<file path="config.mk">
export PLATFORM = asap7
export DESIGN_NAME = hd63701_irq2_arb
export DESIGN_NICKNAME = d
export VERILOG_FILES = /design/src/rtl/hd63701_irq2_arb.sv
export SDC_FILE = /design/constraint.sdc
export NUM_CORES = 1
export LEC_CHECK = 0
export BUFFER_PORTS_ARGS = -buffer_cell BUFx2_ASAP7_75t_R
export CAP_MARGIN = 10
export CORE_UTILIZATION = 46
export CORNER = TC
export DETAILED_ROUTE_END_ITERATION = 10
export PLACE_DENSITY = 0.74
export SYNTH_ARGS = -nofsm -noshare
export SYNTH_HDL_FRONTEND = slang
export SYNTH_SLANG_ARGS = --single-unit
</file>
<file path="constraint.sdc">
# times in ps, capacitances in fF
create_clock -name CLK -period 271 [get_ports CLK]
set_input_delay 67.75 -clock CLK [delete_from_list [all_inputs] [get_ports CLK]]
set_output_delay 67.75 -clock CLK [all_outputs]
set_load 5 [all_outputs]
</file>
<file path="src/rtl/hd63701_irq2_arb.sv">
// hd63701_irq2_arb
// Fixed-priority arbiter for the on-chip IRQ2 sources (ICI > OCI > TOI > SCI).
// Turns level-type peripheral flags into one clean IRQ2 rising edge per
// service, holds a stable vector nibble until the core's vector fetch (VACK),
// then forces a low gap so a still-pending flag produces a fresh edge.
// All outputs are registered; nothing combinational reaches an output pin.

module hd63701_irq2_arb #(
  parameter int          GAP_CYC = 1,     // IRQ2-low cycles after each service (>=1)
  parameter int          TMO_CYC = 0,     // HOLD cycles before abandoning; 0 = never
  parameter logic [3:0]  V_ICI   = 4'h6,
  parameter logic [3:0]  V_OCI   = 4'h4,
  parameter logic [3:0]  V_TOI   = 4'h2,
  parameter logic [3:0]  V_SCI   = 4'h0
) (
  input  logic       CLK,
  input  logic       RSTn,
  input  logic [3:0] SRC_REQ,
  input  logic [3:0] SRC_EN,
  input  logic       VACK,
  output logic       IRQ2,
  output logic [3:0] IRQ2V,
  output logic [3:0] ISRV,
  output logic       SPUR,
  output logic       BUSY
);

  // Counter widths; a zero-width counter is not legal, so clamp to one bit.
  localparam int GW = (GAP_CYC < 1) ? 1 : $clog2(GAP_CYC + 1);
  localparam int TW = (TMO_CYC < 1) ? 1 : $clog2(TMO_CYC + 1);
  localparam logic [GW-1:0] GAP_LAST = (GAP_CYC < 1) ? '0 : GW'(GAP_CYC - 1);
  localparam logic [TW-1:0] TMO_LAST = (TMO_CYC < 1) ? '0 : TW'(TMO_CYC - 1);
  localparam bit            TMO_ON   = (TMO_CYC != 0);

  typedef enum logic [1:0] {
    S_IDLE  = 2'd0,
    S_GRANT = 2'd1,
    S_HOLD  = 2'd2,
    S_GAP   = 2'd3
  } state_t;

  state_t          state;
  logic [1:0]      gsel;
  logic [GW-1:0]   gap_cnt;
  logic [TW-1:0]   tmo_cnt;

  logic [3:0]      act;
  logic [1:0]      win_idx;
  logic [3:0]      win_vec;

  assign act = SRC_REQ & SRC_EN;

  // Priority encode the enabled flags and map the winner to its vector nibble.
  // NOTE: every variable driven here gets a default first, so no latch is inferred.
  always_comb begin
    win_idx = 2'd0;
    if (act[3])      win_idx = 2'd3;
    else if (act[2]) win_idx = 2'd2;
    else if (act[1]) win_idx = 2'd1;
    else             win_idx = 2'd0;

    win_vec = V_SCI;
    case (win_idx)
      2'd3:    win_vec = V_ICI;
      2'd2:    win_vec = V_OCI;
      2'd1:    win_vec = V_TOI;
      default: win_vec = V_SCI;
    endcase
  end

  // Arbitration FSM with registered outputs; pulses default low each cycle.
  // NOTE: sequential state uses non-blocking assignments so every register
  // samples the pre-edge values regardless of statement order.
  always_ff @(posedge CLK or negedge RSTn) begin
    if (!RSTn) begin
      state   <= S_IDLE;
      gsel    <= 2'd0;
      gap_cnt <= '0;
      tmo_cnt <= '0;
      IRQ2    <= 1'b0;
      IRQ2V   <= 4'h0;
      ISRV    <= 4'h0;
      SPUR    <= 1'b0;
      BUSY    <= 1'b0;
    end else begin
      ISRV <= 4'h0;
      SPUR <= 1'b0;

      case (state)
        S_IDLE: begin
          if (VACK) SPUR <= 1'b1;
          if (act != 4'h0) begin
            state <= S_GRANT;
            BUSY  <= 1'b1;
          end
        end

        S_GRANT: begin
          if (VACK) SPUR <= 1'b1;
          if (act != 4'h0) begin
            // Winner is chosen here and frozen for the whole service.
            gsel    <= win_idx;
            IRQ2V   <= win_vec;
            IRQ2    <= 1'b1;
            tmo_cnt <= '0;
            state   <= S_HOLD;
          end else begin
            // Request vanished before the edge was issued: nothing to serve.
            state <= S_IDLE;
            BUSY  <= 1'b0;
          end
        end

        S_HOLD: begin
          if (VACK) begin
            // Acknowledge beats a simultaneous timeout.
            ISRV    <= 4'b0001 << gsel;
            IRQ2    <= 1'b0;
            gap_cnt <= '0;
            state   <= S_GAP;
          end else if (TMO_ON && (tmo_cnt == TMO_LAST)) begin
            SPUR    <= 1'b1;
            IRQ2    <= 1'b0;
            gap_cnt <= '0;
            state   <= S_GAP;
          end else if (tmo_cnt != TMO_LAST) begin
            tmo_cnt <= tmo_cnt + 1'b1;
          end
        end

        S_GAP: begin
          if (VACK) SPUR <= 1'b1;
          if (gap_cnt == GAP_LAST) begin
            state <= S_IDLE;
            BUSY  <= 1'b0;
          end else begin
            gap_cnt <= gap_cnt + 1'b1;
          end
        end

        default: begin
          state <= S_IDLE;
          IRQ2  <= 1'b0;
          BUSY  <= 1'b0;
        end
      endcase
    end
  end

endmodule

</file>
<file path="asap7_excerpts/config.mk">
# Excerpt of asap7/config.mk
# The design's config.mk overrides what is set with ?=.
export DONT_USE_CELLS          = *x1p*_ASAP7* *xp*_ASAP7*
export DONT_USE_CELLS          += SDF* ICG*
export IO_PLACER_H             ?= M4
export IO_PLACER_V             ?= M5
export PLACE_DENSITY ?= 0.60
export MIN_ROUTING_LAYER       ?= M2
export MIN_CLK_ROUTING_LAYER   ?= M4
export MAX_ROUTING_LAYER       ?= M7
</file>
<file path="asap7_excerpts/tech.lef">
# Excerpt of asap7/lef/asap7_tech_1x_201209.lef
LAYER M2
  TYPE ROUTING ;
  DIRECTION HORIZONTAL ;
  WIDTH 0.018 ;
  PITCH 0.045 0.036 ;
END M2
LAYER M3
  TYPE ROUTING ;
  DIRECTION VERTICAL ;
  PITCH 0.036 ;
  WIDTH 0.018 ;
END M3
LAYER M4
  TYPE ROUTING ;
  DIRECTION HORIZONTAL ;
  PITCH 0.048 ;
  WIDTH 0.024 ;
END M4
LAYER M5
  TYPE ROUTING ;
  DIRECTION VERTICAL ;
  PITCH 0.048 ;
  WIDTH 0.024 ;
END M5
LAYER M6
  TYPE ROUTING ;
  DIRECTION HORIZONTAL ;
  PITCH 0.064 ;
  WIDTH 0.032 ;
END M6
LAYER M7
  TYPE ROUTING ;
  DIRECTION VERTICAL ;
  PITCH 0.064 ;
  WIDTH 0.032 ;
  TYPE ROUTING ;
  DIRECTION VERTICAL ;
END M7
# Excerpt of asap7/lef/asap7sc7p5t_28_R_1x_220121a.lef
SITE asap7sc7p5t
  CLASS CORE ;
  SIZE 0.054 BY 0.270 ;
END asap7sc7p5t
</file>
<file path="asap7_excerpts/setRC.tcl">
# Excerpt of asap7/setRC.tcl
# Resistance in kohm and capacitance in fF, per um of wire. Final timing uses extracted values instead.
set_layer_rc -layer M2 -resistance 4.62311E-02 -capacitance 1.84542E-01
set_layer_rc -layer M3 -resistance 3.63251E-02 -capacitance 1.53955E-01
set_layer_rc -layer M4 -resistance 2.03083E-02 -capacitance 1.89434E-01
set_layer_rc -layer M5 -resistance 1.93005E-02 -capacitance 1.71593E-01
set_layer_rc -layer M6 -resistance 1.18619E-02 -capacitance 1.76146E-01
set_layer_rc -layer M7 -resistance 1.25311E-02 -capacitance 1.47030E-01
set_wire_rc -signal -resistance 3.23151E-02 -capacitance 1.73323E-01
set_wire_rc -clock -resistance 5.13971E-02 -capacitance 1.44549E-01
</file>
<file path="asap7_excerpts/cells.lib">
/* Excerpt of the cell library that the flow read, with its values unchanged. Cells: for some kinds
   of gate, the type with the most instances after synthesis (run 1). Some cells of the worst setup
   path after layout (run 1) are included. Some of that path's arcs have their delay table, in full.
   Further tables are examples, with their first few index points only. Units and nominal
   conditions, the same in each file, are given once. Everything else is left out. */
/* asap7/lib/NLDM/asap7sc7p5t_INVBUF_RVT_TT_nldm_220122.lib.gz */
library (asap7sc7p5t_INVBUF_RVT_TT_nldm_211120) {
  delay_model : table_lookup;
  capacitive_load_unit (1,ff);
  leakage_power_unit : "1pW";
  time_unit : "1ps";
  voltage_unit : "1V";
  input_threshold_pct_fall : 50;
  input_threshold_pct_rise : 50;
  nom_temperature : 25;
  nom_voltage : 0.7;
  output_threshold_pct_fall : 50;
  output_threshold_pct_rise : 50;
  slew_lower_threshold_pct_fall : 10;
  slew_lower_threshold_pct_rise : 10;
  slew_upper_threshold_pct_fall : 90;
  slew_upper_threshold_pct_rise : 90;
  operating_conditions (PVT_0P7V_25C) {
    process : 1;
    temperature : 25;
    voltage : 0.7;
  }
  lu_table_template (delay_template_7x7_x1) {
    variable_1 : input_net_transition;
    variable_2 : total_output_net_capacitance;
  }
  power_lut_template (power_template_7x7_x1) {
    variable_1 : input_transition_time;
    variable_2 : total_output_net_capacitance;
  }
  cell (INVx1_ASAP7_75t_R) {
    area : 0.04374;
    leakage_power () {
      value : 51.1588;
    }
    pin (Y) {
      direction : output;
      function : "!A";
      timing () {
        related_pin : "A";
        timing_sense : negative_unate;
        timing_type : combinational;
        cell_rise (delay_template_7x7_x1) {
          index_1 ("5, 10, 20, 40, 80, 160, 320");
          index_2 ("0.72, 1.44, 2.88, 5.76, 11.52, 23.04, 46.08");
          values ( \
            "6.90715, 9.84125, 15.5755, 26.9756, 49.6911, 95.0852, 185.841", \
            "8.69936, 11.6159, 17.3129, 28.738, 51.4415, 96.774, 187.526", \
            "11.5932, 15.2686, 21.1646, 32.4575, 55.0418, 100.506, 191.151", \
            "15.6899, 20.6986, 28.2361, 39.9619, 62.513, 107.798, 198.791", \
            "21.0838, 28.1233, 38.7407, 54.3196, 77.9532, 123.03, 213.516", \
            "28.5652, 38.3047, 53.061, 74.7708, 106.1, 154.007, 243.749", \
            "38.8422, 52.0426, 72.259, 102.852, 146.785, 210.057, 305.864" \
          );
        }
      }
      internal_power () {
        related_pin : "A";
        rise_power (power_template_7x7_x1) {
          index_1 ("5, 10, 20");
          index_2 ("0.72, 1.44, 2.88");
          values ( \
            "0.121576, 0.124757, 0.126906", \
            "0.116237, 0.119238, 0.120157", \
            "0.114365, 0.116262, 0.120033" \
          );
        }
      }
    }
    pin (A) {
      direction : input;
      capacitance : 0.619928;
      rise_capacitance : 0.619928;
      fall_capacitance : 0.619647;
    }
  }
}
/* asap7/lib/NLDM/asap7sc7p5t_SEQ_RVT_TT_nldm_220123.lib */
library (asap7sc7p5t_SEQ_RVT_TT_nldm_220123) {
  lu_table_template (delay_template_7x7) {
    variable_1 : input_net_transition;
    variable_2 : total_output_net_capacitance;
  }
  power_lut_template (passive_power_template_7x1) {
    variable_1 : input_transition_time;
  }
  cell (DFFASRHQNx1_ASAP7_75t_R) {
    area : 0.37908;
    leakage_power () {
      value : 288.555;
    }
    pin (QN) {
      direction : output;
      function : "IQN";
      timing () {
        related_pin : "CLK";
        timing_sense : non_unate;
        timing_type : rising_edge;
        cell_fall (delay_template_7x7) {
          index_1 ("5, 10, 20, 40, 80, 160, 320");
          index_2 ("0.72, 1.44, 2.88, 5.76, 11.52, 23.04, 46.08");
          values ( \
            "52.3163, 58.133, 67.2161, 80.6453, 102.26, 141.037, 216.121", \
            "54.0278, 59.8579, 68.9454, 82.3745, 103.994, 142.767, 217.848", \
            "57.3852, 63.2169, 72.3062, 85.7377, 107.359, 146.133, 221.215", \
            "63.0432, 68.8819, 77.9739, 91.4094, 113.046, 151.79, 226.828", \
            "71.2421, 77.1001, 86.1947, 99.6339, 121.274, 160.028, 235.072", \
            "82.509, 88.3227, 97.4044, 110.844, 132.466, 171.227, 246.26", \
            "97.6352, 103.419, 112.47, 125.896, 147.549, 186.348, 261.403" \
          );
        }
      }
    }
    pin (CLK) {
      direction : input;
      capacitance : 0.462899;
      rise_capacitance : 0.462899;
      fall_capacitance : 0.461096;
      internal_power () {
        when : "(!D * !RESETN * !SETN * !QN)";
        rise_power (passive_power_template_7x1) {
          index_1 ("5, 10, 20");
          values ( \
            "0.267014, 0.264108, 0.259228" \
          );
        }
      }
    }
    pin (D) {
      direction : input;
      capacitance : 0.561679;
      rise_capacitance : 0.561679;
      fall_capacitance : 0.558755;
    }
    pin (RESETN) {
      direction : input;
      capacitance : 0.73979;
      rise_capacitance : 0.73979;
      fall_capacitance : 0.737324;
    }
    pin (SETN) {
      direction : input;
      capacitance : 1.07945;
      rise_capacitance : 1.07724;
      fall_capacitance : 1.07945;
    }
    ff (IQN,IQNN) {
      clear : "!SETN";
      clocked_on : "CLK";
      next_state : "!D";
      preset : "!RESETN";
    }
  }
}
/* asap7/lib/NLDM/asap7sc7p5t_SIMPLE_RVT_TT_nldm_211120.lib.gz */
library (asap7sc7p5t_SIMPLE_RVT_TT_nldm_211120) {
  cell (AND3x1_ASAP7_75t_R) {
    area : 0.08748;
    leakage_power () {
      value : 100.76;
    }
    pin (Y) {
      direction : output;
      function : "(A * B * C)";
    }
    pin (A) {
      direction : input;
      capacitance : 0.589755;
      rise_capacitance : 0.589102;
      fall_capacitance : 0.589755;
    }
    pin (B) {
      direction : input;
      capacitance : 0.553015;
      rise_capacitance : 0.553015;
      fall_capacitance : 0.541101;
    }
    pin (C) {
      direction : input;
      capacitance : 0.55229;
      rise_capacitance : 0.55229;
      fall_capacitance : 0.539277;
    }
  }
}
</file>
# Word-level counts from Yosys, hierarchy flattened
# Index checks and enable logic that the tools add are counted.
# totals
reg_bits,16
in_bits,11
out_inout_bits,11
# op_classes
add_sub_neg,1
n_eq_ne,11
shifts,1
n_mux,21
bitwise,1
n_reduce_logical,11
# op_table
cell,count
2-bit 2-to-1 mux,6
2-bit != test (second input constant),5
3-bit one-hot mux with 3 select lines,1
2-bit equality test (second input constant),4
1-bit 2-to-1 mux,8
4-bit 2-to-1 mux,2
2-bit one-hot mux with 4 select lines,1
3-bit AND reduction,2
4-bit AND,1
2-bit by 1-bit equality test with 1-bit output (second input constant),2
1-bit one-hot mux with 2 select lines,2
2-bit AND reduction,2
4-bit AND reduction,1
2-bit nonzero test,2
4-bit nonzero test,1
1-bit by 2-bit left shift with 4-bit output (first input constant),1
1-bit one-hot mux with 3 select lines,1
3-bit nonzero test,1
3-bit OR reduction,1
2-bit zero test,1
1-bit adder (second input constant),1

# Logic depth before layout (Yosys ltp)
# Gate-level depths: netlist (run 1).
# depth
depth_word,6
ltp_mapped,4
depth_no_buf,4

# Worst setup path before layout (run 1)
# OpenSTA, ideal clock, no wires.
# synth_timing
kind,register to output
from,reg gsel[0] (netlist name)
to,out IRQ2V[1]
arrival_time_ps,98.8
slack_ps,104.5
stages_incl_launch_ff,2
n_path_buf,0
cell_sequence,DFFASRHQNx1 -> INVx1
# synth_rtl
element,line,rtl
end: declaration,22,"output logic [3:0] IRQ2V,"

# Use of the excerpt's cells after synthesis (run 1)
# synth_cells_by_type
cell,count,total_area_um2
DFFASRHQNx1,11,4.170
INVx1,11,0.481
AND3x1,4,0.350
types not in the excerpt (17),23,2.377
all cells,49,7.377

# Worst setup path after layout (run 1), arc by arc
# Extracted parasitics: loads include the wires, and delays are computed at the effective capacitance, not at the whole load.
# layout_launch
kind,register to output
launch_clk_at_ps,40.4
# layout_arcs
cell,arc,edges,input_wire_delay_ps,input_transition_ps,output_load_fF,arc_delay_ps
DFFASRHQNx1,CLK->QN,rise->fall,0.0,22.9,1.99,67.4
INVx1,A->Y,fall->rise,0.1,32.3,2.63,24.2
BUFx2,A->Y,rise->rise,0.3,30.6,5.17,33.0
# layout_capture
arrival_time_ps,165.8
required_ps,203.2
slack_ps,37.4

==> results of run 1 <==
## logic make-up after synthesis
family | Yosys count | share of synthesized area, %
buffers and inverters | 15 | 10.9
AO/OA/AOI/OAI | 11 | 17.4
flip-flops | 11 | 56.5
AND/OR/NAND/NOR | 9 | 12.3
other | 2 | 1.19
adder cells (fa/ha/maj) | 1 | 1.78
## critical path: cells and delay by family, from the launching register on
kind	cells	cell delay [ps]
buffers and inverters	2	57
flip-flops	1	67
## worst min-delay path by stage
stage	startpoint	endpoint	slack [ps]
finish	RSTn	BUSY$_DFFE_PN0P_	22
global route	RSTn	IRQ2$_DFFE_PN0P_	21
CTS	RSTn	IRQ2$_DFFE_PN0P_	23
detailed placement	IRQ2$_DFFE_PN0P_	IRQ2$_DFFE_PN0P_	59
global placement	IRQ2$_DFFE_PN0P_	IRQ2$_DFFE_PN0P_	58
floorplan	RSTn	BUSY$_DFFE_PN0P_	47
## area by class of cell
class	instances	area share [%]
Tap cell	28	7.99
Inverter	12	5.28
Sequential cell	11	40.8
Timing Repair Buffer	19	13.6
Multi-Input combinational cell	21	22.7
Clock buffer	4	4.14
Tie cell	13	5.56
## through the flow
step                      setup slack (ps)  util (%)  total power, uW  hold slack (ps)  instances
after CTS                             37.2      68.6              214             23.2        108
after global routing                  27.7      68.6              221             21.1        108
final                                 37.4      68.6              213             22.2        108
after floorplan                        104         -              153             46.6         60
after global placement                81.2      65.8              171             58.5        104
after detailed placement              79.8      65.8              172             59.1        104
## flip-flops by register name, indices dropped and copies added (netlist names)
register,cells
SPUR,1
BUSY,1
state,2
ISRV,4
gsel,2
IRQ2,1
## per-layer routing
metal / track usage, % / vias up / part of all wire (%)
M1: - / 205 / -
M2: 7.37 / 283 / 27
M3: 8.50 / 37 / 46
M4: 3.38 / 10 / 18
M5: 4.34 / 0 / 7.8
M6: 0 / 0 / 0
M7: 0 / - / 0
## power groups by stage
| stage | combinational (uW) | clock, uW | sequential, uW |
|---|---|---|---|
| after floorplan | 77.1 | 0 | 75.5 |
| after global placement | 88.6 | 0 | 82.7 |
| after detailed placement | 88.9 | 0 | 82.8 |
| after CTS | 89.1 | 43.1 | 81.6 |
| after global routing | 92.7 | 45.2 | 82.9 |
| final | 88.2 | 43.1 | 81.4 |
## placed cells by master (no fill, tap or decap), drive strengths merged
cell / synthesis / final
NAND2: 1 / 1
INV: 12 / 12
AOI22: 2 / 2
OAI22: 1 / 1
OA21: 2 / 2
DFFASRHQN: 11 / 11
MAJ: 1 / 1
OR3: 2 / 2
AND3: 5 / 5
BUF: 3 / 23
AO21: 3 / 3
TIEHI: 1 / 11
AO22: 1 / 1
TIELO: 1 / 2
NOR2: 1 / 1
AO32: 2 / 2
==> results.tsv, run 1 <==
metric	value	unit
status	finished clean	
Die W	6.00	um
Synth cell types	20	
floorplan row count	14	
Arr. time, crit path	166	ps
total CTS buffers	3	
final hold violation count	0	
largest net degree at the start of global routing	12	
startpoint class of the critical path	register	
CP Capture Point	IRQ2V[1]	
post-synthesis sequential element count	11	
Synth area leader	DFFASRHQNx1	
Leak	0.00608	uW
DRC	0	
vias per cell	4.95	
Sequential Power Share	38.3	%
synth cell count leaders	DFFASRHQNx1 (11), INVx1 (11), AND3x1 (4)	
switching share of power	39.8	%
required time of the critical path	203	ps
R2R Path End	ISRV[3]$_DFF_PN0_	
worst r2r src	state[0]$_DFFE_PN0P_	
clock root buffer	BUFx2	
Starting Density	49.5	%
initial drt markers	5	
Seq/Total Area, Yosys	56.5	%
Worst Path Class, Setup	reg2out	
Post-DP HPWL	99.9	um
Reg clk slew, reported paths	23	ps
First-pass DRT Iterations	2	
CP Capture Type	output port	
Worst VDD drop	4630	uV
ANT cells	0	
Cell Chain, Critical Path	INVx1 > BUFx2	
H-tree Lvls	1	
Port Buffers	19	
Synth top area share	56.5	%
M4 routed WL	21	um
total routed wirelength	116	um
part of the power in combinational logic	41.5	%
layout cell share with drive strength beyond 1	36.3	%
FF-to-FF path depth	2	
Final nets	92	
TritonCTS Sinks	11	
RSZ-0062 raised after global routing	false	
fin crit share	86.2	%
net switching power	84.6	uW
Final ANT Viol Nets	0	
Worst Path Max Fanout	4	
# IOs	22	
total negative slack	0	ps
clock group share of total power	20.3	%
R2R setup slack	85	ps
skew final	3.46	ps
Die Ht	6.00	um
Min Clock Period, post-route	234	ps
Multi-input gate area	2.32	um2
largest cells by area after synthesis	DFFASRHQNx1 (57%), INVx1 (6.5%), AND3x1 (4.7%)	
Ys Warns	1	
final instance area	10.2	um2
Post-Synthesis Cells	49	
wire length on M2	31	um
gr usage total	4.70	%
gr ovfl total	0	
TritonCTS clock tree	built	
CTS max path bufs	2	
Die ar.	36.0	um2
gpl congestion	0.492	
Slowest-stage cell, CP	DFFASRHQNx1	
ys flop type	DFFASRHQNx1	
DR WL M3	53	um
cts hold-fix bufs	0	
post-CTS setup buffer count	0	
Max-slew headroom	72.7	%
DR vias	535	
Post-Syn Area	7.38	um2
Worst path max stage delay	67	ps
Worst-Skew Late Latency	40	ps
fill cell count	83	
Register Area	4.17	um2
first-pass GRT wire length	209	um
vias in the first global route	538	
asr flop ratio synth	100	%
worst hold-check path type	in2async	
total internal power	128	uW
core box area	14.9	um2
Area growth, synth to finish	38.5	%
Avg Cell Area, Syn	0.151	um2
WL/cell	1.07	um
cts repair resizes	0	
critical path startpoint	gsel[0]$_DFFE_PN0P_	
Placed Instance Area	9.80	um2
Setup Viol. Count Final	0	
Max Slew Vio Count	0	
maximum clock rate	4.28	GHz
max-cap violation count	0	
Worst Max-Slew Pin Slew	87.5	ps
pwr dens	20800	nW/um2
Note: power is estimated with default switching activity, not from simulation.
==> run 2: changes to the inputs <==
Settings changed: PLACE_DENSITY 0.74 to 0.77.
==> run 2 against run 1 <==
Register-to-register slack improved by 3 ps. Critical path depth unchanged. Routed wire length up 7.8%. Sequential power about the same. Sequential share of layout area is 0.53 points higher. Utilization is 0.88 points lower. Sequential cell count unchanged. Worst setup slack about the same. Critical path type unchanged.
==> results.tsv, run 2 (synthesized netlist as in run 1, its figures left out) <==
metric	value	unit
ANT cells	0	
Sequential Power Share	40.8	%
worst r2r src	state[0]$_DFFE_PN0P_	
floorplan row count	14	
Die ar.	36.0	um2
vias per cell	4.82	
total CTS buffers	3	
CTS max path bufs	2	
first-pass GRT wire length	222	um
cts repair resizes	0	
pwr dens	19900	nW/um2
Setup Viol. Count Final	0	
worst hold-check path type	in2async	
worst setup margin	37.5	ps
Port Buffers	19	
DRC	0	
skew final	2.43	ps
total internal power	116	uW
Worst Path Max Fanout	4	
Final nets	92	
Max-slew headroom	73.4	%
Reg clk slew, reported paths	20	ps
Register Area	4.17	um2
Leak	0.00585	uW
Die Ht	6.00	um
Worst Path Class, Setup	reg2out	
final hold violation count	0	
Worst path max stage delay	67	ps
total negative slack	0	ps
Max Slew Vio Count	0	
WL/cell	1.16	um
fin crit share	86.2	%
commonest cells after routing, fill and taps aside	BUFx2 (23), DFFASRHQNx1 (11), TIEHIx1 (11), INVx1 (11), AND3x1 (4)	
vias in the first global route	523	
Top Usage Layer GRT	M3	
GRT M4 Usage	3.38	%
gr usage total	5.16	%
gpl congestion	0.508	
initial drt markers	15	
core box area	14.9	um2
Regs by FF count	ISRV x4, gsel x2, state x2	
Multi-input gate area	2.32	um2
Starting Density	49.5	%
startpoint class of the critical path	register	
Slowest-stage cell, CP	DFFASRHQNx1	
total routed wirelength	125	um
RSZ-0062 raised after global routing	false	
Final ANT Viol Nets	0	
# IOs	22	
Worst-Skew Late Latency	39	ps
commonest non-fill, non-tap cell in the layout	BUFx2	
fill cell count	91	
status	finished clean	
critical path startpoint	gsel[0]$_DFFE_PN0P_	
gr ovfl total	0	
Post-DP HPWL	106	um
Worst VDD drop	3710	uV
Reg with most FFs	ISRV	
cts hold-fix bufs	0	
largest net degree at the start of global routing	12	
Die W	6.00	um
part of the power in combinational logic	44.3	%
TritonCTS clock tree	built	
clock group share of total power	15.0	%
Area growth, synth to finish	36.8	%
TritonCTS Sinks	11	
switching share of power	41.9	%
post-CTS setup buffer count	0	
M3 GRT Util	9.78	%
H-tree Lvls	1	
max-cap violation count	0	
maximum clock rate	4.28	GHz
Arr. time, crit path	166	ps
Largest register FFs	4	
Cell Chain, Critical Path	INVx1 > BUFx2	
Min Clock Period, post-route	234	ps
layout cell share with drive strength beyond 1	36.3	%
required time of the critical path	203	ps
DR vias	521	
net switching power	84.1	uW
pre-CTS WS	78.1	ps
GR M2 Demand/Resource	8.33	%
First-pass DRT Iterations	2	
clock root buffer	BUFx2	
CP Capture Type	output port	
Worst Max-Slew Pin Slew	85.1	ps
[run 2: cell types whose count changed in the layout (fill, tap and decap cells not counted)]
| cell | change |
|---|---|
| BUFx2 | +1 |
| BUFx10 | -1 |
[run 2: power by group through the flow]
stage / Sequential, uW / Combinational, uW / Clock (uW)
CTS: 81.7 / 89.4 / 30.3
global route: 83.7 / 93.1 / 32.4
detailed placement: 82.7 / 89.4 / 0
finish: 81.7 / 88.8 / 30.0
floorplan: 75.5 / 77.1 / 0
global placement: 82.6 / 88.2 / 0
[run 2: final timing paths]
path	slack, ps	depth (start not counted)	to
min in group CLK	45	2	SPUR$_DFF_PN0_
worst min-delay path	24	1	BUSY$_DFFE_PN0P_
max in group asynchronous	230	1	ISRV[1]$_DFF_PN0_
worst min register to register	59	1	IRQ2$_DFFE_PN0P_
worst max register to register	87	2	ISRV[3]$_DFF_PN0_
worst max-delay path	37	2	IRQ2V[1]
[run 2: layout make-up]
cell class	instances	share of cell area (%)
multi-input cells	21	23.0
clock buffers	4	2.89
well taps	28	8.09
repair buffers	19	13.7
flip-flops and latches	11	41.3
tie cells	13	5.64
inverters	12	5.35
[run 2: metrics by stage]
step           instance area [um2]  std cells  total power [uW]  util (%)  hold slack [ps]
4_1_cts                       10.1        108               201      67.7             24.2
5_1_grt                       10.1        108               209      67.7             22.9
3_5_place_dp                  9.80        104               172      65.8             59.2
3_3_place_gp                  9.80        104               171      65.8             57.7
2_1_floorplan                 7.86         60               153         -             46.6
6_report                      10.1        108               200      67.7             24.0
[run 2: metal layers]
metal	wire length, um	vias to the layer above
M7	0	-
M6	0	0
M5	8	0
M4	17	10
M3	62	36
M2	35	270
M1	-	205
[run 2: worst max-delay path: cells and delay by family (launching register included)]
| family | cells | cell delay, ps |
|---|---|---|
| buf+inv | 2 | 58 |
| flops | 1 | 67 |
